===== src/rtl/fwd_pkg.sv =====
// Shared types for the EX-stage forwarding scheduler: select encoding,
// per-stage destination tag and the bubble constant.
package fwd_pkg;

  localparam int TAG_REG_W = 5;

  typedef enum logic [2:0] {
    FWD_RDAT       = 3'b000,
    FWD_EXMEM_ALU  = 3'b001,
    FWD_MEMWB_ALU  = 3'b010,
    FWD_EXMEM_UP16 = 3'b011,
    FWD_MEMWB_UP16 = 3'b100
  } fwd_sel_t;

  typedef struct packed {
    logic                 valid;
    logic [TAG_REG_W-1:0] wsel;
    logic                 regwen;
    logic                 memtoreg;
    logic                 lui;
  } stage_tag_t;

  localparam stage_tag_t BUBBLE_TAG = '{valid: 1'b0, wsel: '0, regwen: 1'b0,
                                        memtoreg: 1'b0, lui: 1'b0};

  function automatic logic tag_writes(stage_tag_t t, logic [TAG_REG_W-1:0] src);
    return t.valid & t.regwen & (t.wsel == src);
  endfunction

endpackage


===== src/rtl/forward_sched_unit_if.sv =====
// ID-stage request and forwarding/stall response bundle of the scheduler.
interface forward_sched_unit_if #(
  parameter int REG_W = 5,
  parameter int CNT_W = 16
);
  logic             freeze;
  logic             flush;
  logic             id_valid;
  logic [REG_W-1:0] id_rs;
  logic [REG_W-1:0] id_rt;
  logic             id_uses_rs;
  logic             id_uses_rt;
  logic [REG_W-1:0] id_wsel;
  logic             id_regwen;
  logic             id_memtoreg;
  logic             id_lui;
  logic [2:0]       forwarda;
  logic [2:0]       forwardb;
  logic             stall;
  logic [CNT_W-1:0] stall_cnt;

  modport master (
    output freeze, flush, id_valid, id_rs, id_rt, id_uses_rs, id_uses_rt,
           id_wsel, id_regwen, id_memtoreg, id_lui,
    input  forwarda, forwardb, stall, stall_cnt
  );

  modport slave (
    input  freeze, flush, id_valid, id_rs, id_rt, id_uses_rs, id_uses_rt,
           id_wsel, id_regwen, id_memtoreg, id_lui,
    output forwarda, forwardb, stall, stall_cnt
  );
endinterface


===== src/rtl/fwd_sel_calc.sv =====
// Per-operand match against the EX and MEM tags: forward select for
// ALU/upper16 producers, load-use flag for load producers.
module fwd_sel_calc
  import fwd_pkg::*;
#(
  parameter int REG_W = TAG_REG_W
) (
  input  logic             id_valid,
  input  logic             uses,
  input  logic [REG_W-1:0] src,
  input  stage_tag_t       ex_tag,
  input  stage_tag_t       mem_tag,
  output fwd_sel_t         sel,
  output logic             load_hazard
);

  logic reads_src;
  logic match_ex;
  logic match_mem;

  assign reads_src   = id_valid & uses & (src != '0);
  assign match_ex    = reads_src & tag_writes(ex_tag, src);
  assign match_mem   = reads_src & tag_writes(mem_tag, src);
  assign load_hazard = (match_ex & ex_tag.memtoreg) | (match_mem & mem_tag.memtoreg);

  // Youngest producer wins; a load in EX shadows older MEM data (it stalls anyway).
  always_comb begin
    sel = FWD_RDAT;
    if (match_ex) begin
      if (!ex_tag.memtoreg) sel = ex_tag.lui ? FWD_EXMEM_UP16 : FWD_EXMEM_ALU;
    end else if (match_mem && !mem_tag.memtoreg) begin
      sel = mem_tag.lui ? FWD_MEMWB_UP16 : FWD_MEMWB_ALU;
    end
  end

endmodule


===== src/rtl/forward_sched_unit.sv =====
// Forwarding scheduler: tracks EX/MEM destination tags, registers operand
// forward selects into EX and raises load-use stalls with a stall counter.
module forward_sched_unit
  import fwd_pkg::*;
#(
  parameter int REG_W = TAG_REG_W,
  parameter int CNT_W = 16
) (
  input  logic                CLK,
  input  logic                nRST,
  forward_sched_unit_if.slave bus
);

  stage_tag_t       ex_tag_reg;
  stage_tag_t       mem_tag_reg;
  stage_tag_t       id_tag;
  fwd_sel_t         forwarda_reg;
  fwd_sel_t         forwardb_reg;
  logic [CNT_W-1:0] stall_cnt_reg;

  fwd_sel_t         sel_next [2];
  logic [REG_W-1:0] op_src   [2];
  logic             op_uses  [2];
  logic [1:0]       load_hazard;
  logic             stall;
  logic             bubble;

  assign op_src[0]  = bus.id_rs;
  assign op_src[1]  = bus.id_rt;
  assign op_uses[0] = bus.id_uses_rs;
  assign op_uses[1] = bus.id_uses_rt;

  generate
    for (genvar gi = 0; gi < 2; gi++) begin : g_op
      fwd_sel_calc #(.REG_W(REG_W)) u_calc (
        .id_valid    (bus.id_valid),
        .uses        (op_uses[gi]),
        .src         (op_src[gi]),
        .ex_tag      (ex_tag_reg),
        .mem_tag     (mem_tag_reg),
        .sel         (sel_next[gi]),
        .load_hazard (load_hazard[gi])
      );
    end
  endgenerate

  always_comb begin
    id_tag          = BUBBLE_TAG;
    id_tag.valid    = bus.id_valid;
    id_tag.wsel     = bus.id_wsel;
    id_tag.regwen   = bus.id_regwen;
    id_tag.memtoreg = bus.id_memtoreg;
    id_tag.lui      = bus.id_lui;
  end

  // A squashed ID instruction never stalls; its slot becomes a bubble instead.
  assign stall  = (|load_hazard) & ~bus.flush;
  assign bubble = stall | bus.flush | ~bus.id_valid;

  always_ff @(posedge CLK or negedge nRST) begin
    if (!nRST) begin
      ex_tag_reg   <= BUBBLE_TAG;
      mem_tag_reg  <= BUBBLE_TAG;
      forwarda_reg <= FWD_RDAT;
      forwardb_reg <= FWD_RDAT;
    end else if (!bus.freeze) begin
      mem_tag_reg <= ex_tag_reg;
      if (bubble) begin
        ex_tag_reg   <= BUBBLE_TAG;
        forwarda_reg <= FWD_RDAT;
        forwardb_reg <= FWD_RDAT;
      end else begin
        ex_tag_reg   <= id_tag;
        forwarda_reg <= sel_next[0];
        forwardb_reg <= sel_next[1];
      end
    end
  end

  always_ff @(posedge CLK or negedge nRST) begin
    if (!nRST) begin
      stall_cnt_reg <= '0;
    end else if (!bus.freeze && stall && (stall_cnt_reg != '1)) begin
      stall_cnt_reg <= stall_cnt_reg + 1'b1;
    end
  end

  assign bus.forwarda  = forwarda_reg;
  assign bus.forwardb  = forwardb_reg;
  assign bus.stall     = stall;
  assign bus.stall_cnt = stall_cnt_reg;

endmodule


===== src/flat_wrapper.sv =====
// flat-port wrapper written by rule: the top's interface ports become plain ports
module forward_sched_unit_flat import fwd_pkg::*;
#(
  parameter int REG_W = TAG_REG_W,
  parameter int CNT_W = 16
)
  (CLK, nRST, bus_freeze, bus_flush, bus_id_valid, bus_id_rs, bus_id_rt, bus_id_uses_rs, bus_id_uses_rt, bus_id_wsel, bus_id_regwen, bus_id_memtoreg, bus_id_lui, bus_forwarda, bus_forwardb, bus_stall, bus_stall_cnt);
  forward_sched_unit_if #(.REG_W(REG_W), .CNT_W(CNT_W)) bus_i ();
  input  logic CLK;
  input  logic nRST;
  input wire logic [$bits(bus_i.freeze)-1:0] bus_freeze;
  input wire logic [$bits(bus_i.flush)-1:0] bus_flush;
  input wire logic [$bits(bus_i.id_valid)-1:0] bus_id_valid;
  input wire logic [$bits(bus_i.id_rs)-1:0] bus_id_rs;
  input wire logic [$bits(bus_i.id_rt)-1:0] bus_id_rt;
  input wire logic [$bits(bus_i.id_uses_rs)-1:0] bus_id_uses_rs;
  input wire logic [$bits(bus_i.id_uses_rt)-1:0] bus_id_uses_rt;
  input wire logic [$bits(bus_i.id_wsel)-1:0] bus_id_wsel;
  input wire logic [$bits(bus_i.id_regwen)-1:0] bus_id_regwen;
  input wire logic [$bits(bus_i.id_memtoreg)-1:0] bus_id_memtoreg;
  input wire logic [$bits(bus_i.id_lui)-1:0] bus_id_lui;
  output wire logic [$bits(bus_i.forwarda)-1:0] bus_forwarda;
  output wire logic [$bits(bus_i.forwardb)-1:0] bus_forwardb;
  output wire logic [$bits(bus_i.stall)-1:0] bus_stall;
  output wire logic [$bits(bus_i.stall_cnt)-1:0] bus_stall_cnt;
  assign bus_i.freeze = bus_freeze;
  assign bus_i.flush = bus_flush;
  assign bus_i.id_valid = bus_id_valid;
  assign bus_i.id_rs = bus_id_rs;
  assign bus_i.id_rt = bus_id_rt;
  assign bus_i.id_uses_rs = bus_id_uses_rs;
  assign bus_i.id_uses_rt = bus_id_uses_rt;
  assign bus_i.id_wsel = bus_id_wsel;
  assign bus_i.id_regwen = bus_id_regwen;
  assign bus_i.id_memtoreg = bus_id_memtoreg;
  assign bus_i.id_lui = bus_id_lui;
  assign bus_forwarda = bus_i.forwarda;
  assign bus_forwardb = bus_i.forwardb;
  assign bus_stall = bus_i.stall;
  assign bus_stall_cnt = bus_i.stall_cnt;
  forward_sched_unit #(.REG_W(REG_W), .CNT_W(CNT_W)) u_core (.CLK(CLK), .nRST(nRST), .bus(bus_i));
endmodule

===== config.mk =====
export PLATFORM = asap7
export DESIGN_NAME = forward_sched_unit_flat
export DESIGN_NICKNAME = d
export VERILOG_FILES = /design/src/rtl/fwd_pkg.sv /design/src/rtl/forward_sched_unit_if.sv /design/src/rtl/fwd_sel_calc.sv /design/src/rtl/forward_sched_unit.sv /design/src/flat_wrapper.sv
export SDC_FILE = /design/constraint.sdc
export NUM_CORES = 1
export LEC_CHECK = 0
export BUFFER_PORTS_ARGS = -buffer_cell BUFx3_ASAP7_75t_R
export CORE_ASPECT_RATIO = 0.7
export CORE_MARGIN = 0.75
export CORE_UTILIZATION = 35
export CORNER = TC
export CTS_CLUSTER_SIZE = 28
export DETAILED_ROUTE_END_ITERATION = 10
export GPL_TIMING_DRIVEN = 0
export SETUP_SLACK_MARGIN = 50.0
export SYNTH_ARGS = -nofsm -noshare
export SYNTH_HDL_FRONTEND = slang
export SYNTH_SLANG_ARGS = --single-unit

===== constraint.sdc =====
# times in ps, capacitances in fF
create_clock -name CLK -period 430 [get_ports CLK]
set_input_delay 64.5 -clock CLK [delete_from_list [all_inputs] [get_ports CLK]]
set_output_delay 64.5 -clock CLK [all_outputs]
set_load 2 [all_outputs]

==> flow_summary.ini, run 1 <==
[sta]
tightestPinTransition_ps = 126
period_needed_ps = 377
finalMaxSlewViolations = 0
finalClockSkew_ps = 2.73
hold_slack_ps = 19.8
setup_viol = 0
fmax_mhz = 2650
timing.final.hold_violations = 0
rsz0062_at_grt = yes
fin_ws_ps = 52.7
finalSetupTns_ps = 0
maxSlewHeadroom_pct = 60.8
period_share_pct = 87.8

[setup_path]
crit_path_max_incr_delay_ps = 75
critPathMaxFanout = 3
crit_path_frequent_cell = AND4x1
critPathSlowestCell = DFFASRHQNx1
path_delay_family = simple AND/OR/NAND/NOR gates
cp_data_required_time_ps = 366
r2r_setup_slack_ps = 79
timing.rr.start = u_core.bus.stall_cnt[5]
cp.arrival_ps = 313
crit_type = register to output pin
cp_num_buf_inv = 1
crit_chain = XOR2x2 -> AND4x1 -> AND4x1 -> OR2x2 -> AOI22x1 -> NOR2x1 -> BUFx3
worstRegToRegCells = 8
crit_path_start_kind = register
timing.rr.end = u_core.bus.stall_cnt[5]
end_kind = output pin

[placed_design]
dp_slack_ps = 67.0
dp_hpwl_um = 476
gp_congestion = 0.591
portBuffers = 46

[routing]
ant_nets = 0
routed_via_density = 6.09
drt_pass1_iterations = 2
routedWlPerCell_um = 1.68
dr.first_iter.drc_count = 52
vias = 2224
post-route-drc-count = 0
routed_wl_um = 612

[floorplan]
start_util_pct = 35.8
die_area_um2 = 123
num_rows = 29
die-height_um = 9.49
ios = 48
die_w_um = 12.9
coreArea_um2 = 89.2

[synth]
synth_flop_cell = DFFASRHQNx1
synth_cell_type_count = 31
yosysWarnings = 1
synthCells = 208
syn-cell-area_um2 = 31.9
syn_avg_cell_area_um2 = 0.154
async_flop_share_pct = 100
yosys_register_bits = 40
yosysSeqAreaShare_pct = 47.5

[clocking]
h-tree-depth = 2
cts_tree = done
clkTransAtPathRegs_ps = 22
cts_buffers = 5
cts_max_path_buffers = 2
holdBufCountCts = 0
clock_latency_ps = 55
ctsResizeCount = 0
cts.sinks = 40
root_buffer = BUFx4

[cells_and_area]
syn2layout_area_growth_pct = 27.5
drive_above_1_share_pct = 39.7
largest_reg_flops = 16
antennaDiodeCount = 0
final_net_count = 331
fin_util_pct = 45.6

[global_routing]
grt_pass1_vias = 2169
grt_max_degree = 41
track_usage_pct = 6.53
grt_pass1_wl_um = 1000
grt.overflow.total = 0

[outcome]
outcome = complete, no violations

[flow_run]
cap_violations = 0

[hold_path]
min_path_type = input port to asynchronous set/reset pin

[power_and_ir_drop]
peakVddDrop_uv = 1380
power_density_nw_per_um2 = 4670
leakagePower_nw = 32.1
==> cell usage in the layout, fill, tap and decap left out, types with 9 or more instances in the layout <==
cell type and count:
OA21x2 10, XOR2x2 17, BUFx3 53, NAND2x1 11, INVx1 34, AND3x1 11
TIEHIx1 40, AO22x2 9, NOR2x1 11, DFFASRHQNx1 40
==> cells in the mapped netlist (4+ instances only) <==
cell	count	area, um^2
DFFASRHQNx1	40	15.2
INVx1	34	1.49
XOR2x2	17	2.73
AND3x1	11	0.962
NAND2x1	11	0.962
NOR2x1	11	0.962
OA21x2	10	1.02
AO22x2	9	1.31
AND4x1	7	0.714
AO32x1	6	0.700
XNOR2x1	5	0.875
XNOR2x2	5	0.802
AOI21x1	4	0.467
BUFx2	4	0.292
OR5x1	4	0.467
==> routing by layer <==
layer  GRT usage (%)  vias up  part of all wire, %  wire [um]
M1                 -      848                    -          -
M2              16.7     1227                   45        277
M3              11.2      106                   43        265
M4              1.71       43                  6.0         37
M5              2.60        0                  5.2         32
M6                 0        0                    0          0
M7                 0        -                    0          0
==> stage by stage <==
| step | power (mW) | instance area (um^2) | std cells |
|---|---|---|---|
| after floorplan | 0.113 | 33.6 | 247 |
| after global placement | 0.124 | 39.4 | 351 |
| after detailed placement | 0.124 | 39.4 | 351 |
| after CTS | 0.190 | 40.4 | 362 |
| after global routing | 0.198 | 40.7 | 365 |
| final | 0.190 | 40.7 | 365 |
==> layout make-up <==
cell class | instances | area [um^2]
Tap cell | 58 | 1.69
Sequential cell | 40 | 15.2
Multi-Input combinational cell | 124 | 14.5
Fill cell | 484 | 48.5
Timing Repair Buffer | 52 | 4.55
Buffer | 6 | 0.525
Inverter | 37 | 1.66
Clock buffer | 8 | 0.831
Tie cell | 40 | 1.75
==> where the power goes <==
part | total, mW | internal (mW) | switching, mW
registers | 0.0874 | 0.0827 | 0.00470
clock network | 0.0670 | 0.0333 | 0.0336
logic | 0.0357 | 0.0192 | 0.0165
==> kinds of logic after synthesis <==
family | share of synthesized area (%)
AO/OA/AOI/OAI | 13.6
XOR/XNOR | 13.8
buffers and inverters | 6.85
flip-flops | 47.5
other | 0.137
AND/OR/NAND/NOR | 18.1
==> worst max path at each step <==
stage | start | end | slack, ps | cells after the start
3_3_place_gp | bus_id_rt[1] | u_core.bus.stall_cnt[8] | 68 | 9
5_1_grt | u_core.mem_tag_reg[3] | bus_stall | 40 | 7
4_1_cts | u_core.mem_tag_reg[6] | bus_stall | 51 | 7
3_5_place_dp | bus_id_rt[0] | u_core.ex_tag_reg[5] | 67 | 9
6_report | u_core.ex_tag_reg[3] | bus_stall | 53 | 7
2_1_floorplan | u_core.bus.stall_cnt[8] | u_core.bus.stall_cnt[2] | 96 | 8
==> timing repair <==
| action | CTS | global route |
|---|---|---|
| setup endpoints to repair | 1 | 1 |
| pin swaps | 2 | 5 |
| setup buffers | 3 | 3 |
(Power assumes the default switching activity.)
==> run 2: changes to the inputs <==
--- a/config.mk
+++ b/config.mk
@@ -5,8 +5,9 @@
 export SDC_FILE = /design/constraint.sdc
 export NUM_CORES = 1
 export LEC_CHECK = 0
+export ABC_AREA = 0
 export BUFFER_PORTS_ARGS = -buffer_cell BUFx3_ASAP7_75t_R
-export CORE_ASPECT_RATIO = 0.7
+export CORE_ASPECT_RATIO = 1.1
 export CORE_MARGIN = 0.75
 export CORE_UTILIZATION = 35
 export CORNER = TC
==> run 2 against run 1 <==
Global-route usage decreased by 0.33 points. Clock-buffer cell count unchanged. Cell area increased by 0.72%. Register-to-register slack got worse by 13 ps. Total power decreased by 5.2%. Via count decreased by 2.7%. Highest routed layer unchanged.
==> flow_summary.ini, run 2 (same netlist as run 1, synthesis figures left out) <==
[outcome]
outcome = complete, no violations

[setup_path]
crit_type = register to output pin
cp_data_required_time_ps = 366
cp.arrival_ps = 311
worstRegToRegCells = 10
critPathSlowestCell = DFFASRHQNx1
crit_path_max_incr_delay_ps = 78
cp_num_buf_inv = 1
crit_chain = XOR2x2 -> AND4x1 -> AND4x2 -> OR2x2 -> AOI22x1 -> NOR2x1 -> BUFx3
critPathMaxFanout = 3
cp.depth = 7
crit_path_start_kind = register
path_delay_family = simple AND/OR/NAND/NOR gates
end_kind = output pin

[routing]
vias = 2164
routed_via_density = 5.71
post-route-drc-count = 0
drt_pass1_iterations = 3
m4WireLength_um = 42
m3WireLength_um = 293
ant_nets = 0
routed_wl_um = 587
dr.first_iter.drc_count = 44
wl_m2_um = 236
routedWlPerCell_um = 1.55

[sta]
rsz0062_at_grt = yes
fmax_mhz = 2660
period_needed_ps = 376
setup_viol = 0
maxSlewHeadroom_pct = 62.0
finalMaxSlewViolations = 0
hold_slack_ps = 20.9
period_share_pct = 87.4
finalSetupTns_ps = 0
timing.final.hold_violations = 0
tightestPinTransition_ps = 122
finalClockSkew_ps = 4.90
fin_ws_ps = 54.1

[power_and_ir_drop]
p_comb_share_pct = 19.4
switchingPower_mw = 0.0548
clockPowerShare_pct = 32.4
p_sw_share_pct = 30.4
power_density_nw_per_um2 = 4390
leakagePower_nw = 32.1
p_int_mw = 0.125
peakVddDrop_uv = 1300
p_seq_share_pct = 48.1
power_mw = 0.180

[floorplan]
num_rows = 36
coreArea_um2 = 88.2
start_util_pct = 36.2
die_area_um2 = 122
die-height_um = 11.5
die_w_um = 10.6
ios = 48

[cells_and_area]
final_cell_mix = BUFx3, DFFASRHQNx1, TIEHIx1, INVx1, XOR2x2
largest_reg_flops = 16
fin_cells = 379
antennaDiodeCount = 0
final_common_cell = BUFx3
drive_above_1_share_pct = 40.4
final_net_count = 331
syn2layout_area_growth_pct = 28.4

[hold_path]
timing.hold.worst_path_depth = 2
min_path_type = input port to register

[placed_design]
dp_hpwl_um = 462
dp.cells = 365
dp_slack_ps = 63.0
gp_congestion = 0.508
portBuffers = 46

[clocking]
cts_max_path_buffers = 2
clkTransAtPathRegs_ps = 36
holdBufCountCts = 0
clock_latency_ps = 53
cts_tree = done
cts.sinks = 40
cts_buffers = 5
h-tree-depth = 2
root_buffer = BUFx2

[global_routing]
grt.overflow.total = 0
grt_max_degree = 41
grt_pass1_vias = 2113
track_usage_pct = 6.20
grt_pass1_wl_um = 979

[flow_run]
cap_violations = 0
==> run 2: cell types whose count changed in the layout (fill, tap and decap cells not counted) <==
cell    before  now
AND4x1       7    5
BUFx2        6   11
AND4x2       3    5
BUFx4        5    0
==> run 2: layer usage <==
metal | vias to the layer above | global-route usage, % | share of wire, %
M7 | - | 0 | 0
M6 | 0 | 0 | 0
M5 | 0 | 1.39 | 2.4
M4 | 21 | 2.08 | 7.2
M3 | 103 | 12.5 | 50
M2 | 1190 | 14.4 | 40
M1 | 850 | - | -
==> run 2: what timing repair did <==
item,4_1_cts,5_1_grt
setup buffers,3,3
endpoints found under the setup margin,1,1
gates cloned,0,0
gates resized for setup,2,0
pin swaps,6,10
==> run 2: metrics by stage <==
stage	instance area, um^2	utilization [%]
after floorplan	33.6	-
after global placement	39.8	45.1
after detailed placement	39.8	45.1
after CTS	40.7	46.2
after global routing	41.0	46.5
final	41.0	46.5
==> run 2: path summary, 6_finish.rpt <==
check                      slack [ps]                startpoint                       end
setup / recovery                   54      u_core.ex_tag_reg[3]                 bus_stall
hold / removal                     21             bus_id_regwen      u_core.ex_tag_reg[2]
hold reg to reg                    58  u_core.bus.stall_cnt[15]  u_core.bus.stall_cnt[15]
min in group asynchronous          22                      nRST  u_core.bus.stall_cnt[12]
max in group asynchronous         375                      nRST     u_core.mem_tag_reg[7]
setup reg to reg                   65      u_core.ex_tag_reg[5]      u_core.ex_tag_reg[3]
==> run 2: power groups by stage <==
stage	logic, mW	registers [mW]	clock network (mW)
4_1_cts	0.0345	0.0868	0.0598
6_report	0.0350	0.0867	0.0584
2_1_floorplan	0.0235	0.0891	0
3_5_place_dp	0.0344	0.0896	0
3_3_place_gp	0.0342	0.0896	0
5_1_grt	0.0373	0.0870	0.0630
==> run 2: layout make-up <==
type	count	area (um^2)
buffer	6	0.525
clock buffer	8	0.685
fill	497	47.2
inverter	37	1.66
multi-input combinational	124	14.6
sequential	40	15.2
tap	72	2.10
tie	40	1.75
timing repair buffer	52	4.55
